===== src/rtl/uart_ctrl_pkg.sv =====
// Shared encodings for the UART slave-port arbiter: FSM states, op codes, grant patterns.
package uart_ctrl_pkg;

    typedef enum logic [1:0] {
        IDLE  = 2'd0,
        ISSUE = 2'd1,
        WAIT  = 2'd2,
        GAP   = 2'd3
    } state_t;

    localparam logic OP_READ  = 1'b0;
    localparam logic OP_WRITE = 1'b1;

    localparam logic [1:0] GNT_NONE = 2'b00;
    localparam logic [1:0] GNT_M0   = 2'b01;
    localparam logic [1:0] GNT_M1   = 2'b10;

    function automatic logic [1:0] gnt_onehot(input logic owner);
        return owner ? GNT_M1 : GNT_M0;
    endfunction

endpackage


===== src/rtl/rr_arbiter2.sv =====
// Two-way round-robin pick: a lone requester wins, a tie goes to whoever was not last served.
module rr_arbiter2 (
    input  logic [1:0] req,
    input  logic       last_owner,
    output logic       valid_c,
    output logic       pick_c
);

    always_comb begin
        valid_c = |req;
        pick_c  = 1'b0;
        case (req)
            2'b01:   pick_c = 1'b0;
            2'b10:   pick_c = 1'b1;
            2'b11:   pick_c = ~last_owner;
            default: pick_c = 1'b0;
        endcase
    end

endmodule


===== src/rtl/uart_bus_arbiter.sv =====
// Shares the UART memory-mapped slave port between the core (m0) and the CI controller (m1),
// one transaction at a time with round-robin fairness and the slave's post-response gap.
module uart_bus_arbiter
    import uart_ctrl_pkg::*;
#(
    parameter int unsigned ADDR_WIDTH   = 32,
    parameter int unsigned DATA_WIDTH   = 32,
    parameter int unsigned DEFAULT_PRIO = 0
) (
    input  logic                  clk,
    input  logic                  reset,
    input  logic                  m0_read,
    input  logic                  m0_write,
    input  logic [ADDR_WIDTH-1:0] m0_address,
    input  logic [DATA_WIDTH-1:0] m0_write_data,
    output logic [DATA_WIDTH-1:0] m0_read_data,
    output logic                  m0_response,
    input  logic                  m1_read,
    input  logic                  m1_write,
    input  logic [ADDR_WIDTH-1:0] m1_address,
    input  logic [DATA_WIDTH-1:0] m1_write_data,
    output logic [DATA_WIDTH-1:0] m1_read_data,
    output logic                  m1_response,
    output logic                  uart_read,
    output logic                  uart_write,
    output logic [ADDR_WIDTH-1:0] uart_address,
    output logic [DATA_WIDTH-1:0] uart_write_data,
    input  logic [DATA_WIDTH-1:0] uart_read_data,
    input  logic                  uart_response,
    output logic [1:0]            grant,
    output logic                  busy
);

    state_t                  state;
    logic                    last_owner;
    logic                    owner;
    logic                    arb_valid_c;
    logic                    arb_pick_c;
    logic                    sel_op_c;
    logic [ADDR_WIDTH-1:0]   sel_address_c;
    logic [DATA_WIDTH-1:0]   sel_write_data_c;

    rr_arbiter2 u_rr (
        .req        ({m1_read | m1_write, m0_read | m0_write}),
        .last_owner (last_owner),
        .valid_c    (arb_valid_c),
        .pick_c     (arb_pick_c)
    );

    // Payload of the winning requester; write dominates when read and write are both raised.
    always_comb begin
        sel_op_c         = OP_READ;
        sel_address_c    = m0_address;
        sel_write_data_c = m0_write_data;
        if (arb_pick_c) begin
            sel_op_c         = m1_write ? OP_WRITE : OP_READ;
            sel_address_c    = m1_address;
            sel_write_data_c = m1_write_data;
        end else begin
            sel_op_c         = m0_write ? OP_WRITE : OP_READ;
        end
    end

    // The command pulse is launched on the grant edge so it is visible during ISSUE.
    always_ff @(posedge clk) begin
        if (reset) begin
            state           <= IDLE;
            last_owner      <= ~1'(DEFAULT_PRIO);
            owner           <= 1'b0;
            grant           <= GNT_NONE;
            busy            <= 1'b0;
            uart_read       <= 1'b0;
            uart_write      <= 1'b0;
            uart_address    <= '0;
            uart_write_data <= '0;
            m0_read_data    <= '0;
            m1_read_data    <= '0;
            m0_response     <= 1'b0;
            m1_response     <= 1'b0;
        end else begin
            uart_read   <= 1'b0;
            uart_write  <= 1'b0;
            m0_response <= 1'b0;
            m1_response <= 1'b0;
            case (state)
                IDLE: begin
                    if (arb_valid_c) begin
                        owner           <= arb_pick_c;
                        last_owner      <= arb_pick_c;
                        grant           <= gnt_onehot(arb_pick_c);
                        busy            <= 1'b1;
                        uart_address    <= sel_address_c;
                        uart_write_data <= sel_write_data_c;
                        uart_write      <= (sel_op_c == OP_WRITE);
                        uart_read       <= (sel_op_c == OP_READ);
                        state           <= ISSUE;
                    end
                end
                ISSUE: state <= WAIT;
                WAIT: begin
                    if (uart_response) begin
                        if (owner) begin
                            m1_read_data <= uart_read_data;
                            m1_response  <= 1'b1;
                        end else begin
                            m0_read_data <= uart_read_data;
                            m0_response  <= 1'b1;
                        end
                        state <= GAP;
                    end
                end
                GAP: begin
                    grant <= GNT_NONE;
                    busy  <= 1'b0;
                    state <= IDLE;
                end
                default: state <= IDLE;
            endcase
        end
    end

endmodule


===== config.mk =====
export PLATFORM = asap7
export DESIGN_NAME = uart_bus_arbiter
export DESIGN_NICKNAME = d
export VERILOG_FILES = /design/src/rtl/uart_ctrl_pkg.sv /design/src/rtl/rr_arbiter2.sv /design/src/rtl/uart_bus_arbiter.sv
export SDC_FILE = /design/constraint.sdc
export NUM_CORES = 1
export LEC_CHECK = 0
export ABC_AREA = 1
export BUFFER_PORTS_ARGS = -buffer_cell BUFx2_ASAP7_75t_R
export CAP_MARGIN = 20
export CORE_MARGIN = 1.2
export CORE_UTILIZATION = 55
export CORNER = BC
export CTS_CLUSTER_DIAMETER = 50
export DETAILED_ROUTE_END_ITERATION = 6
export HOLD_SLACK_MARGIN = 6.0
export PLACE_DENSITY = 0.88
export SYNTH_ARGS = -nofsm -noshare
export SYNTH_HDL_FRONTEND = slang
export SYNTH_SLANG_ARGS = --single-unit

===== constraint.sdc =====
# times in ps, capacitances in fF
create_clock -name clk -period 590 [get_ports clk]
set_clock_uncertainty 20 [all_clocks]
set_input_delay 59 -clock clk [delete_from_list [all_inputs] [get_ports clk]]
set_output_delay 59 -clock clk [all_outputs]
set_load 1 [all_outputs]

=== Word-level counts from Yosys, hierarchy flattened ===
Cells that the tools add are included.

* Flip-flop bits (word level): 139
* Output and inout bits: 135
* Word-level logic and storage cells: 55

* Eq/ne operators: 7
* Mux-type cells: 16
* Bitwise logic cells: 9
* Reduce and logical (&&, ||, !) cells: 10

{| class="wikitable"
|+ Operators with widths
! operator !! count
|-
| $mux W32 || 2
|-
| $eq A2 B2 Y1 const B || 4
|-
| $mux W2 || 4
|-
| $pmux W2 S4 || 1
|-
| $not A1 Y1 || 7
|-
| $mux W1 || 6
|-
| $reduce_and A2 Y1 || 3
|-
| $reduce_and A3 Y1 || 2
|-
| $reduce_or A3 Y1 || 2
|-
| $ne A2 B2 Y1 const B || 2
|-
| $pmux W1 S2 || 2
|-
| $pmux W2 S2 || 1
|-
| $eq A2 B1 Y1 const B || 1
|-
| $logic_not A2 Y1 || 1
|-
| $or A1 B1 Y1 || 2
|-
| $reduce_bool A2 Y1 || 1
|-
| $reduce_or A2 Y1 || 1
|}

=== Depth between registers and ports, before layout ===
Gate-level depths: netlist of run 1.

* Word-level depth: 6
* Gate-level depth with buffers: 8
* Mapped depth without buffers: 6

=== Modules after synthesis ===
A second synthesis of run 1 with hierarchy kept.

* Cell total of the unflattened synthesis: 890
* Area total of the unflattened synthesis: 105.180 um^2

{| class="wikitable"
|+ Modules (own cells, without submodules)
! module !! instances !! cells each !! area each (um^2) !! sequential area each (um^2)
|-
| uart_bus_arbiter || 1 || 887 || 104.918 || 40.532
|-
| rr_arbiter2 || 1 || 3 || 0.262 || 0.000
|}

=== Worst setup path before layout of run 1 ===
Ideal clock, no wire load.

* Path kind: input -> register
* Start point: in m1_write
* End point: reg uart_address[10]
* Data arrival time: 168.5 ps
* Slack: 389.9 ps
* Stages: 8
* Path buffers: 2
* Cell sequence: NOR2x2 INVx3 NAND2x2 NOR2x1 BUFx4f BUFx6f AOI21x1 AOI21x1

* Word-level cells in the longest chain between the ends: 4
* Elaborated cells on any way between the ends: 7
* Those cells by class: 2 x eq/ne; 2 x mux; 1 x bitwise; 2 x reduce/logical

{| class="wikitable"
|+ RTL lines
! what !! RTL line !! RTL
|-
| start: declaration || uart_bus_arbiter.sv:19 || <nowiki>input logic m1_write,</nowiki>
|-
| $or A1 B1 Y1 (*) || uart_bus_arbiter.sv:44 || <nowiki>.req ({m1_read | m1_write, m0_read | m0_write}),</nowiki>
|-
| $eq A2 B2 Y1 || rr_arbiter2.sv:12 || <nowiki>case (req)</nowiki>
|-
| $pmux W1 S2 || rr_arbiter2.sv:12 ||
|-
| $mux W32 || uart_bus_arbiter.sv:55 || <nowiki>if (arb_pick_c) begin</nowiki>
|-
| end signal: assignment || uart_bus_arbiter.sv:92 || <nowiki>uart_address <= sel_address_c;</nowiki>
|-
| end: declaration || uart_bus_arbiter.sv:26 || <nowiki>output logic [ADDR_WIDTH-1:0] uart_address,</nowiki>
|}

Mark *: on every way between the ends. The rest lies on a longest branch, timed or not.
A chain may end at the register's enable or synchronous reset.

=== Worst setup path after layout of run 1 ===
* Start point: reg last_owner
* End point: reg uart_write_data[24]

* Word-level cells in the longest chain between the ends: 3

{| class="wikitable"
|+ RTL lines
! what !! RTL line !! RTL
|-
| start: declaration || uart_bus_arbiter.sv:35 || <nowiki>logic last_owner;</nowiki>
|-
| start signal: assignment || uart_bus_arbiter.sv:68 || <nowiki>last_owner <= ~1'(DEFAULT_PRIO);</nowiki>
|-
| start signal: assignment || uart_bus_arbiter.sv:89 || <nowiki>last_owner <= arb_pick_c;</nowiki>
|-
| $not A1 Y1 || rr_arbiter2.sv:15 || <nowiki>2'b11: pick_c = ~last_owner;</nowiki>
|-
| $pmux W1 S2 || rr_arbiter2.sv:12 ||
|-
| $mux W32 || uart_bus_arbiter.sv:55 ||
|-
| end signal: assignment || uart_bus_arbiter.sv:93 || <nowiki>uart_write_data <= sel_write_data_c;</nowiki>
|-
| end: declaration || uart_bus_arbiter.sv:27 || <nowiki>output logic [DATA_WIDTH-1:0] uart_write_data,</nowiki>
|}

No other way between the ends.

==> results of run 1 <==
==> state kept, by name, summed over array words and instances, names as in the netlist, 2 cells and up <==
signal / cells
m0_read_data: 32
m1_read_data: 32
uart_address: 32
uart_write_data: 32
grant: 2
state: 2
==> per-stage QoR <==
stage | area [um2] | hold WS (ps) | setup WS [ps] | power [uW]
3_3_place_gp | 122.2 | 15.99 | 188.7 | 732.4
2_1_floorplan | 101.3 | 15.15 | 389.9 | 653.0
4_1_cts | 148.1 | 4.622 | 211.9 | 1290
3_5_place_dp | 122.2 | 16.23 | 185.7 | 734.8
6_report | 149.3 | 6.251 | 194.7 | 1304
5_1_grt | 149.3 | 5.474 | 188.7 | 1331
==> cell usage in the layout, fill, tap and decap left out, drive strengths merged <==
| cell | instances |
|---|---|
| OR4 | 2 |
| AND3 | 3 |
| BUF | 597 |
| NAND2 | 71 |
| CKINVDC | 2 |
| OA21 | 3 |
| AOI21 | 163 |
| OAI21 | 83 |
| AO21 | 1 |
| AOI211 | 1 |
| AND2 | 33 |
| DFFHQN | 139 |
| AND4 | 1 |
| INV | 183 |
| NOR2 | 104 |
==> logic make-up (layout without fill, tap and decap cells) <==
group,count (synthesis),in the layout,share of synthesized area
AO/OA/AOI/OAI,251,251,0.2889
buffers and inverters,235,782,0.1238
AND/OR/NAND/NOR,214,214,0.1870
flip-flops,139,139,0.4002
==> how the worst min path moves through the flow <==
stage                                        from                       endpoint  slack [ps]
global placement     m1_read_data[1]$_SDFFE_PP0P_   m1_read_data[1]$_SDFFE_PP0P_          16
floorplan           m1_read_data[16]$_SDFFE_PP0P_  m1_read_data[16]$_SDFFE_PP0P_          15
finish                             m1_address[30]  uart_address[30]$_SDFFE_PP0P_           6
global route                    uart_read_data[5]   m1_read_data[5]$_SDFFE_PP0P_           5
CTS                                m0_address[15]  uart_address[15]$_SDFFE_PP0P_           5
detailed placement  m1_read_data[27]$_SDFFE_PP0P_  m1_read_data[27]$_SDFFE_PP0P_          16
==> power by group <==
group / switching (uW) / internal, uW
registers: 22.8 / 411
clock network: 160 / 358
logic: 189 / 163
total: 372 / 932
==> per-layer routing <==
layer  up-vias  part of all wire  GRT usage
M7           -                 0          0
M6           2                 0          0
M5           4             0.068    0.06122
M4         215              0.13    0.06447
M3         777              0.50     0.2835
M2        4698              0.30     0.2591
M1        3622                 -          -
==> tightest hold or removal path, delay by kind of cell <==
| family | cells | cell delay, ps |
|---|---|---|
| compound gates | 2 | 17 |
| buf+inv | 2 | 16 |
| simple gates | 1 | 9 |
==> area by class of cell <==
type	count	area, um2	area share
multi-input combinational	465	48.29	0.3234
timing repair buffer	568	41.60	0.2786
sequential	139	40.53	0.2715
inverter	182	8.034	0.05381
clock buffer	29	7.232	0.04844
tap	98	2.858	0.01914
clock inverter	3	0.7582	0.005078
==> repair_timing <==
action                                 in CTS  in global routing
setup buffers                               0                  0
endpoints found under the hold margin     131                 18
hold buffers                              245                 17
==> summary.md, run 1 <==
* worst flop-to-flop path startpoint: last_owner$_SDFFE_PP1P_
* fraction of layout cells with a size suffix above 1: 0.4654
* proportion of netlist area held by the largest area contributor: 0.4002
* GRT overflow: 0
* buffers plus inverters on the worst setup path: 3
* clock latency at the later pin of the worst-skew pair: 61 ps
* number of buffers inserted during clock tree synthesis: 17
* Net count, final: 1540
* GR Util All Layers: 0.1369
* number of clock sinks: 139
* Max Fanout on Critical Path: 37
* cell-by-cell trace of the critical path: INVx1 > OAI21x1 > NAND2x2 > NOR2x2 > BUFx3 > AOI21x1 > AOI21x1 > BUFx2
* floorplan die area: 255.0 um2
* floorplan die height: 15.97 um
* post-layout utilization of the core: 0.8359
* routed length on M3: 1503 um
* R2R setup slack: 195 ps
* Arrival @ worst endpoint: 434 ps
* most used cell, CP: AOI21x1_ASAP7_75t_R
* Antenna Nets Post-Route: 0
* timing endpoint of the critical path: uart_write_data[24]$_SDFFE_PP0P_
* hold depth: 5
* length of routed wiring on M2: 906 um
* Remaining DRCs: 0
* filler instances: 625
* Area growth syn-to-layout: 47.42%
* deepest clock path buffer count: 2
* top cells by count, synth: 180 x INVx1_ASAP7_75t_R, 163 x AOI21x1_ASAP7_75t_R, 139 x DFFHQNx1_ASAP7_75t_R, 103 x NOR2x1_ASAP7_75t_R, 83 x OAI21x1_ASAP7_75t_R
* RePlAce Congestion: 0.5433
* vias in the first global route: 9086
* count of yosys warnings during synthesis: 1
* most area-hungry cell type in the Yosys netlist: DFFHQNx1_ASAP7_75t_R
* Port Buffers: 301
* source of the critical timing path: last_owner$_SDFFE_PP1P_
* post-route clock period utilization: 0.6700
* routed via count divided by cell count: 6.279
* IR drop worst, VDD: 0.003641 V
* ant diodes: 0
* vias post-DR: 9318
* number of library cell types mapped by synthesis: 21
* total of flip-flops plus latches after synthesis: 139
* drt initial violations: 198
* async set-or-reset flop fraction in the synthesized netlist: 0
* path type of the worst min-delay path: input pin to flip-flop
* Initial Utilization: 0.5670
* Achievable Freq: 2530 MHz
* kind of capture point of the worst setup path: flip-flop
* TritonCTS clock tree: built
* placeable core region: 178.6 um2
* Slew Limit Fails: 0
* post-synth design cell area: 101.3 um2
* cell with the most instances after synthesis: INVx1_ASAP7_75t_R
* cell class contributing the biggest share of worst-path delay: simple AND/OR/NAND/NOR gates
* number of instances resized during post-cts repair: 0
* PD cells: 8737 nW/um2
* Seq/Total Area, Yosys: 0.4002
* gate count of the mapped netlist: 839
* kind of start point of the critical path: flip-flop
* leakage power total: 0.08752 uW
* RSZ-0062 raised after global routing: no
* first-pass GRT wire length: 4556 um
* final wirelength: 3014 um
* total number of H-tree levels: 4
* highest cell delay on the worst timing path: 78 ps
* biggest area contributors in the synthesized netlist: DFFHQNx1_ASAP7_75t_R 40%, AOI21x1_ASAP7_75t_R 19%, OAI21x1_ASAP7_75t_R 9.6%, NOR2x1_ASAP7_75t_R 8.9%, INVx1_ASAP7_75t_R 7.8%
* commonest register cell after synthesis: DFFHQNx1_ASAP7_75t_R
* Worst R2R Path Depth: 8
* Crit. path cell count: 8
* Final Hold Viols: 0
* data required time at the worst endpoint: 628 ps
* TritonRoute pass-1 iters: 4
* Worst-path clk slew: 15 ps
* total number of placement rows: 49
* number of placed I/O pins: 302
* Setup-failing EPs final: 0
* clock root cell: BUFx4_ASAP7_75t_R
* Non-Filler Instances: 1484
* worst reg2reg path endpoint: uart_write_data[24]$_SDFFE_PP0P_
* result of the run: completed
* largest net degree at the start of global routing: 72
* worst slew margin relative to its limit: 0.3120
* post-detailed-route wirelength per cell: 2.031 um
* maximum capacitance violations: 0
* Worst path slowest cell: NAND2x2_ASAP7_75t_R
* estimated wirelength of the detail-placed design: 1735 um
* min Tclk post-route: 395.3 ps
* placed cell count: 1190
* total nets after synthesis: 1006
* measured slew at the worst slew-check pin: 220.2 ps
* Fin Setup TNS: 0 ps
* die outline width: 15.97 um
* Worst Setup Path Type: flip-flop to flip-flop
* M4 routed wirelength: 396 um
* mean instance size in the synthesized netlist: 0.1207 um2
Power figures use the tool's default switching activity.
==> run 2, diff against run 1 <==
--- a/config.mk
+++ b/config.mk
@@ -9,12 +9,12 @@
 export BUFFER_PORTS_ARGS = -buffer_cell BUFx2_ASAP7_75t_R
 export CAP_MARGIN = 20
 export CORE_MARGIN = 1.2
-export CORE_UTILIZATION = 55
+export CORE_UTILIZATION = 51
 export CORNER = BC
 export CTS_CLUSTER_DIAMETER = 50
 export DETAILED_ROUTE_END_ITERATION = 6
 export HOLD_SLACK_MARGIN = 6.0
-export PLACE_DENSITY = 0.88
+export PLACE_DENSITY = 0.82
 export SYNTH_ARGS = -nofsm -noshare
 export SYNTH_HDL_FRONTEND = slang
 export SYNTH_SLANG_ARGS = --single-unit
==> constraint.sdc (replaced) <==
# times in ps, capacitances in fF
create_clock -name clk -period 390 [get_ports clk]
set_clock_uncertainty 20 [all_clocks]
set_input_delay 39 -clock clk [delete_from_list [all_inputs] [get_ports clk]]
set_output_delay 39 -clock clk [all_outputs]
set_load 1 [all_outputs]
==> summary.md, run 2 (synthesis gave the netlist of run 1 again) <==
* GRT overflow: 0, unchanged
* PD cells: 12090 nW/um2, was 8737 nW/um2
* kind of start point of the critical path: flip-flop, unchanged
* measured slew at the worst slew-check pin: 145.6 ps, was 220.2 ps
* worst reg2reg path endpoint: uart_address[10]$_SDFFE_PP0P_, was uart_write_data[24]$_SDFFE_PP0P_
* highest-count cells in the layout ignoring fill and taps: 800 x BUFx2_ASAP7_75t_R, 179 x INVx1_ASAP7_75t_R, 163 x AOI21x1_ASAP7_75t_R, 139 x DFFHQNx1_ASAP7_75t_R, 102 x NOR2x1_ASAP7_75t_R, was 564 x BUFx2_ASAP7_75t_R, 179 x INVx1_ASAP7_75t_R, 163 x AOI21x1_ASAP7_75t_R, 139 x DFFHQNx1_ASAP7_75t_R, 102 x NOR2x1_ASAP7_75t_R
* kind of capture point of the worst setup path: flip-flop, unchanged
* first-pass GRT wire length: 4324 um, was 4556 um
* drt initial violations: 247, was 198
* Worst Setup Path Type: flip-flop to flip-flop, unchanged
* post-layout utilization of the core: 0.8603, was 0.8359
* IR drop worst, VDD: 0.004803 V, was 0.003641 V
* Achievable Freq: 3240 MHz, was 2530 MHz
* most common cell after layout, fill and taps aside: BUFx2_ASAP7_75t_R, unchanged
* hold depth: 6, was 5
* Slew Limit Fails: 0, unchanged
* die outline width: 16.49 um, was 15.97 um
* Max Fanout on Critical Path: 26, was 37
* deepest clock path buffer count: 2, unchanged
* placeable core region: 193.3 um2, was 178.6 um2
* path type of the worst min-delay path: input pin to flip-flop, unchanged
* data required time at the worst endpoint: 422 ps, was 628 ps
* number of instances resized during post-cts repair: 0, unchanged
* floorplan die area: 272.0 um2, was 255.0 um2
* post-detailed-route wirelength per cell: 2.144 um, was 2.031 um
* worst flop-to-flop path startpoint: state[0]$_SDFFE_PP0P_, was last_owner$_SDFFE_PP1P_
* Antenna Nets Post-Route: 0, unchanged
* total number of H-tree levels: 4, unchanged
* TritonRoute pass-1 iters: 4, unchanged
* Setup-failing EPs final: 0, unchanged
* Remaining DRCs: 0, unchanged
* leakage power total: 0.1001 uW, was 0.08752 uW
* largest net degree at the start of global routing: 70, was 72
* Initial Utilization: 0.5238, was 0.5670
* total number of placement rows: 51, was 49
* Worst-path clk slew: 16 ps, was 15 ps
* Fin Setup TNS: 0 ps, unchanged
* RSZ-0062 raised after global routing: no, unchanged
* RePlAce Congestion: 0.5501, was 0.5433
* final wirelength: 3707 um, was 3014 um
* ant diodes: 0, unchanged
* register area: 40.53 um2, unchanged
* Port Buffers: 301, unchanged
* end of the worst hold path: uart_write_data[0]$_SDFFE_PP0P_, was uart_address[30]$_SDFFE_PP0P_
* clock root cell: BUFx4_ASAP7_75t_R, unchanged
* launch instance of the worst min-delay path: m0_write_data[0], was m1_address[30]
* Area growth syn-to-layout: 64.24%, was 47.42%
* floorplan die height: 16.49 um, was 15.97 um
* R2R setup slack: 81 ps, was 195 ps
* number of placed I/O pins: 302, unchanged
* Arrival @ worst endpoint: 341 ps, was 434 ps
* fraction of layout cells with a size suffix above 1: 0.5446, was 0.4654
* post-route clock period utilization: 0.7913, was 0.6700
* Net count, final: 1781, was 1540
* TritonCTS clock tree: built, unchanged
* result of the run: completed, unchanged
* routed via count divided by cell count: 6.243, was 6.279
* area used by multi-input combinational logic: 48.29 um2, unchanged
* maximum capacitance violations: 0, unchanged
* Worst R2R Path Depth: 8, unchanged
* estimated wirelength of the detail-placed design: 1797 um, was 1735 um
* number of buffers inserted during clock tree synthesis: 17, unchanged
* min Tclk post-route: 308.6 ps, was 395.3 ps
* number of clock sinks: 139, unchanged
* filler instances: 628, was 625
* Final Hold Viols: 0, unchanged
* worst slew margin relative to its limit: 0.5451, was 0.3120
* vias post-DR: 10790, was 9318
* GR Util All Layers: 0.1244, was 0.1369
* clock latency at the later pin of the worst-skew pair: 61 ps, about the same
* vias in the first global route: 9031, was 9086
[run 2: cell count changes in the layout (fill, tap and decap cells not counted), moves of 2 or more]
cell | before | now
BUFx2_ASAP7_75t_R | 564 | 800
BUFx6f_ASAP7_75t_R | 2 | 7
BUFx12_ASAP7_75t_R | 5 | 3
CKINVDCx5p33_ASAP7_75t_R | 2 | 0
INVx5_ASAP7_75t_R | 0 | 2
INVx6_ASAP7_75t_R | 1 | 3
[run 2: worst max-delay path by stage]
stage                          start                                to  slack (ps)  cells past startpoint
3_3_place_gp                m1_write      uart_address[9]$_SDFFE_PP0P_         116                      8
6_report       state[0]$_SDFFE_PP0P_     uart_address[10]$_SDFFE_PP0P_          81                      8
5_1_grt        state[1]$_SDFFE_PP0P_     uart_address[10]$_SDFFE_PP0P_          80                      8
4_1_cts        state[0]$_SDFFE_PP0P_  uart_write_data[21]$_SDFFE_PP0P_         102                      7
2_1_floorplan  state[1]$_SDFFE_PP0P_      uart_address[0]$_SDFFE_PP0P_         196                      8
3_5_place_dp                m1_write  uart_write_data[24]$_SDFFE_PP0P_         114                      8
[run 2: layer usage]
layer	GRT usage	wire length, um	vias up
M1	-	-	4104
M2	0.2418	1051	5513
M3	0.2523	1920	946
M4	0.07107	505	213
M5	0.04401	213	10
M6	0	2	8
M7	0	13	-
[run 2: report_power, final]
part / switching (uW) / leakage [uW] / internal (uW)
clock: 248 / 0.00672 / 480
sequential: 35.5 / 0.0227 / 622
combinational: 324 / 0.0707 / 302
total: 607 / 0.100 / 1400
[run 2: timing repair]
item / 4_1_cts / 5_1_grt
hold buffers: 250 / 247
hold endpoints to repair: 135 / 108
setup buffers: 0 / 0
[run 2: cell type report]
class / count / share of cell area
Multi-Input combinational cell: 465 / 0.2903
Timing Repair Buffer: 809 / 0.3580
Tap cell: 102 / 0.01788
Inverter: 182 / 0.04830
Sequential cell: 139 / 0.2437
Clock inverter: 5 / 0.003331
Clock buffer: 27 / 0.03848
[run 2: metrics by stage]
| step | setup slack (ps) | hold slack [ps] | area (um2) | std cells | power (uW) |
|---|---|---|---|---|---|
| 6_report | 81.40 | 8.949 | 166.3 | 1729 | 2011 |
| 2_1_floorplan | 196.2 | 15.15 | 101.3 | 839 | 987.8 |
| 4_1_cts | 102.5 | -26.97 | 148.3 | 1482 | 1904 |
| 3_5_place_dp | 113.7 | 16.25 | 123.1 | 1200 | 1105 |
| 5_1_grt | 80.25 | 6.778 | 166.3 | 1729 | 2049 |
| 3_3_place_gp | 115.9 | 15.84 | 123.1 | 1200 | 1102 |
[run 2: worst max-delay path, stage by stage, from the launching register on]
cell	delay, ps
DFFHQNx1_ASAP7_75t_R	51
NAND2x2_ASAP7_75t_R	15
AOI21x1_ASAP7_75t_R	49
AND2x2_ASAP7_75t_R	65
BUFx6f_ASAP7_75t_R	38
NAND2x1_ASAP7_75t_R	9
BUFx2_ASAP7_75t_R	16
AOI21x1_ASAP7_75t_R	7
BUFx2_ASAP7_75t_R	17
==> run 3, diff against run 2 <==
--- a/config.mk
+++ b/config.mk
@@ -5,16 +5,16 @@
 export SDC_FILE = /design/constraint.sdc
 export NUM_CORES = 1
 export LEC_CHECK = 0
-export ABC_AREA = 1
+export ABC_AREA = 0
 export BUFFER_PORTS_ARGS = -buffer_cell BUFx2_ASAP7_75t_R
 export CAP_MARGIN = 20
 export CORE_MARGIN = 1.2
-export CORE_UTILIZATION = 51
+export CORE_UTILIZATION = 50
 export CORNER = BC
 export CTS_CLUSTER_DIAMETER = 50
 export DETAILED_ROUTE_END_ITERATION = 6
 export HOLD_SLACK_MARGIN = 6.0
-export PLACE_DENSITY = 0.82
+export PLACE_DENSITY = 0.83
 export SYNTH_ARGS = -nofsm -noshare
 export SYNTH_HDL_FRONTEND = slang
 export SYNTH_SLANG_ARGS = --single-unit
==> constraint.sdc (replaced) <==
# times in ps, capacitances in fF
create_clock -name clk -period 290 [get_ports clk]
set_clock_uncertainty 20 [all_clocks]
set_input_delay 29 -clock clk [delete_from_list [all_inputs] [get_ports clk]]
set_output_delay 29 -clock clk [all_outputs]
set_load 1 [all_outputs]
==> summary.md, run 3 <==
* launch instance of the worst min-delay path: m0_address[22], was m0_write_data[0]
* final wirelength: 4024 um, was 3707 um
* post-layout utilization of the core: 0.8598, was 0.8603
* worst slew margin relative to its limit: 0.5527, was 0.5451
* post-CTS setup buffer count: 0, unchanged
* floorplan die area: 253.1 um2, was 272.0 um2
* Area after DPL: 111.6 um2, was 123.1 um2
* RePlAce Congestion: 0.5780, was 0.5501
* M4 routed wirelength: 744 um, was 505 um
* number of library cell types mapped by synthesis: 23, was 21
* GRT overflow: 0, unchanged
* measured slew at the worst slew-check pin: 143.1 ps, was 145.6 ps
* total of flip-flops plus latches after synthesis: 139, unchanged
* largest net degree at the start of global routing: 103, was 70
* Layout Cell Area excl Fill: 153.0 um2, was 166.3 um2
* Setup-failing EPs final: 0, unchanged
* Worst-path clk slew: 14 ps, was 16 ps
* TritonCTS clock tree: built, unchanged
* min Tclk post-route: 251.2 ps, was 308.6 ps
* worst reg2reg path endpoint: uart_write_data[25]$_SDFFE_PP0P_, was uart_address[10]$_SDFFE_PP0P_
* clock latency at the later pin of the worst-skew pair: 61 ps, about the same
* violations in the final reports: hold timing
* maximum capacitance violations: 0, unchanged
* path type of the worst min-delay path: input pin to flip-flop, unchanged
* mean instance size in the synthesized netlist: 0.1342 um2, was 0.1207 um2
* Worst path slowest cell: OA211x2_ASAP7_75t_R, was AND2x2_ASAP7_75t_R
* highest-count cells in the layout ignoring fill and taps: 769 x BUFx2_ASAP7_75t_R, 171 x INVx1_ASAP7_75t_R, 139 x DFFHQNx1_ASAP7_75t_R, 66 x AND4x1_ASAP7_75t_R, 50 x AO221x2_ASAP7_75t_R, was 800 x BUFx2_ASAP7_75t_R, 179 x INVx1_ASAP7_75t_R, 163 x AOI21x1_ASAP7_75t_R, 139 x DFFHQNx1_ASAP7_75t_R, 102 x NOR2x1_ASAP7_75t_R
* clock root cell: BUFx4_ASAP7_75t_R, unchanged
* leakage power total: 0.09301 uW, was 0.1001 uW
* Non-Filler Instances: 1521, was 1729
* floorplan die height: 15.91 um, was 16.49 um
* data required time at the worst endpoint: 330 ps, was 422 ps
* number of buffers inserted during clock tree synthesis: 17, unchanged
* most common cell after layout, fill and taps aside: BUFx2_ASAP7_75t_R, unchanged
* TritonRoute pass-1 iters: 4, unchanged
* Initial Utilization: 0.5131, was 0.5238
* setup slack of the critical path after layout: 38.80 ps, was 81.40 ps
* post-synth design cell area: 91.27 um2, was 101.3 um2
* GR Util All Layers: 0.1412, was 0.1244
* post-detailed-route wirelength per cell: 2.646 um, was 2.144 um
* drt initial violations: 511, was 247
* Worst R2R Path Depth: 7, was 8
* number of placed I/O pins: 302, unchanged
* result of the run: complete, but fails checks, was completed
* commonest register cell after synthesis: DFFHQNx1_ASAP7_75t_R, unchanged
* Max Fanout on Critical Path: 37, was 26
* Port Buffers: 301, unchanged
* filler instances: 517, was 628
* first-pass GRT wire length: 4535 um, was 4324 um
* Worst Setup Path Type: flip-flop to flip-flop, unchanged
* most used cell, CP: BUFx2_ASAP7_75t_R
* Net count, final: 1577, was 1781
* placed cell count: 1022, was 1200
* Arrival @ worst endpoint: 291 ps, was 341 ps
* fraction of layout cells with a size suffix above 1: 0.6416, was 0.5446
* Remaining DRCs: 0, unchanged
* PD cells: 19220 nW/um2, was 12090 nW/um2
* count of yosys warnings during synthesis: 1, unchanged
* number of clock sinks: 139, unchanged
* cell with the most instances after synthesis: INVx1_ASAP7_75t_R, unchanged
* routed via count divided by cell count: 7.481, was 6.243
* async set-or-reset flop fraction in the synthesized netlist: 0, unchanged
* Final Hold Viols: 9, was 0
* cell-by-cell trace of the critical path: BUFx3 > OA211x2 > BUFx6f > AND4x1 > AO221x2 > BUFx2 > BUFx2, was NAND2x2 > AOI21x1 > AND2x2 > BUFx6f > NAND2x1 > BUFx2 > AOI21x1 > BUFx2
* Fin Setup TNS: 0 ps, unchanged
* post-cts hold buffer count: 212, was 250
* top cells by count, synth: 172 x INVx1_ASAP7_75t_R, 139 x DFFHQNx1_ASAP7_75t_R, 66 x AND4x1_ASAP7_75t_R, 53 x BUFx2_ASAP7_75t_R, 50 x AO221x2_ASAP7_75t_R, was 180 x INVx1_ASAP7_75t_R, 163 x AOI21x1_ASAP7_75t_R, 139 x DFFHQNx1_ASAP7_75t_R, 103 x NOR2x1_ASAP7_75t_R, 83 x OAI21x1_ASAP7_75t_R
* RSZ-0062 raised after global routing: no, unchanged
* end of the worst hold path: uart_address[22]$_SDFFE_PP0P_, was uart_write_data[0]$_SDFFE_PP0P_
* most area-hungry cell type in the Yosys netlist: DFFHQNx1_ASAP7_75t_R, unchanged
* total number of H-tree levels: 4, unchanged
* worst setup slack before clock tree synthesis: 70.56 ps, was 113.7 ps
* IR drop worst, VDD: 0.007637 V, was 0.004803 V
* biggest area contributors in the synthesized netlist: DFFHQNx1_ASAP7_75t_R 44%, AO221x2_ASAP7_75t_R 8.8%, INVx1_ASAP7_75t_R 8.2%, AND4x1_ASAP7_75t_R 7.4%, AOI211x1_ASAP7_75t_R 6.3%, was DFFHQNx1_ASAP7_75t_R 40%, AOI21x1_ASAP7_75t_R 19%, OAI21x1_ASAP7_75t_R 9.6%, NOR2x1_ASAP7_75t_R 8.9%, INVx1_ASAP7_75t_R 7.8%
* number of instances resized during post-cts repair: 0, unchanged
* estimated wirelength of the detail-placed design: 1795 um, was 1797 um
* total number of placement rows: 49, was 51
* Area growth syn-to-layout: 67.59%, was 64.24%
* Hold WS: -13.51 ps, was 8.949 ps
* gate count of the mapped netlist: 680, was 839
* placeable core region: 177.9 um2, was 193.3 um2
* worst flop-to-flop path startpoint: state[1]$_SDFFE_PP0P_, was state[0]$_SDFFE_PP0P_
* length of routed wiring on M2: 1074 um, was 1051 um
* kind of start point of the critical path: flip-flop, unchanged
* vias post-DR: 11380, was 10790
* deepest clock path buffer count: 2, unchanged
* Achievable Freq: 3981 MHz, was 3240 MHz
* die outline width: 15.91 um, was 16.49 um
* vias in the first global route: 8625, was 9031
* Slew Limit Fails: 0, unchanged
* Seq/Total Area, Yosys: 0.4441, was 0.4002
* kind of capture point of the worst setup path: flip-flop, unchanged
* hold depth: 4, was 6
* proportion of netlist area held by the largest area contributor: 0.4441, was 0.4002
* Antenna Nets Post-Route: 0, unchanged
* routed length on M3: 1912 um, was 1920 um
* highest cell delay on the worst timing path: 46 ps, was 65 ps
* R2R setup slack: 39 ps, was 81 ps
* ant diodes: 0, unchanged
* post-route clock period utilization: 0.8662, was 0.7913
* total nets after synthesis: 847, was 1006
==> run 3: changes by cell type after synthesis, sizes merged, moves of 23 or more <==
cell and change:
AND2 -30, AND4 +65, AND5 +32, AO221 +64, AOI21 -160, AOI211 +32, BUF +23, NAND2 -67
NOR2 -99, OA211 +35, OAI21 -82, OR4 +32
==> run 3: routing by layer <==
| layer | vias up | global-route usage | part of all wire |
|---|---|---|---|
| M6 | 0 | 0 | 0.00050 |
| M5 | 8 | 0.05554 | 0.072 |
| M4 | 315 | 0.06737 | 0.18 |
| M7 | - | 0 | 0 |
| M2 | 5623 | 0.2843 | 0.27 |
| M3 | 1530 | 0.2834 | 0.48 |
| M1 | 3903 | - | - |
==> run 3: how the worst max path moves through the flow <==
stage,start,to,slack [ps]
after CTS,state[0]$_SDFFE_PP0P_,uart_write_data[4]$_SDFFE_PP0P_,59
after detailed placement,state[0]$_SDFFE_PP0P_,uart_write_data[4]$_SDFFE_PP0P_,71
after global placement,state[0]$_SDFFE_PP0P_,uart_write_data[7]$_SDFFE_PP0P_,73
after global routing,state[0]$_SDFFE_PP0P_,uart_write_data[25]$_SDFFE_PP0P_,36
final,state[1]$_SDFFE_PP0P_,uart_write_data[25]$_SDFFE_PP0P_,39
after floorplan,state[1]$_SDFFE_PP0P_,m1_read_data[17]$_SDFFE_PP0P_,102
==> run 3: power by group <==
group	switching, uW	internal, uW	leakage [uW]	total [uW]
Sequential	54.3	919	0.0226	973
Combinational	471	500	0.0635	971
Clock	333	663	0.00685	996
==> run 3: final cells by class <==
class	instances	area, um2	share of cell area
well taps	98	2.858	0.01868
clock buffers	26	6.532	0.04270
clock inverters	6	0.7436	0.004861
repair buffers	787	58.06	0.3796
flip-flops and latches	139	40.53	0.2650
inverters	172	7.538	0.04928
multi-input cells	293	36.70	0.2399
==> run 3: kinds of logic after synthesis <==
group,Yosys count,synth area share
AO/OA/AOI/OAI,142,0.2297
XOR/XNOR,1,0.001757
flip-flops,139,0.4441
buffers and inverters,248,0.1538
AND/OR/NAND/NOR,150,0.1706
==> run 3: metrics by stage <==
step                      hold WS, ps  power [uW]
after floorplan                 14.88        1459
after global placement          20.30        1637
after detailed placement        20.12        1641
after CTS                      -19.01        2730
after global routing           -15.27        2980
final                          -13.51        2940
==> run 3: critical path: cells and delay by family, from the launching register on <==
family | cells | cell delay, ps
compound gates | 2 | 73
buf+inv | 4 | 84
flops | 1 | 41
simple gates | 1 | 21
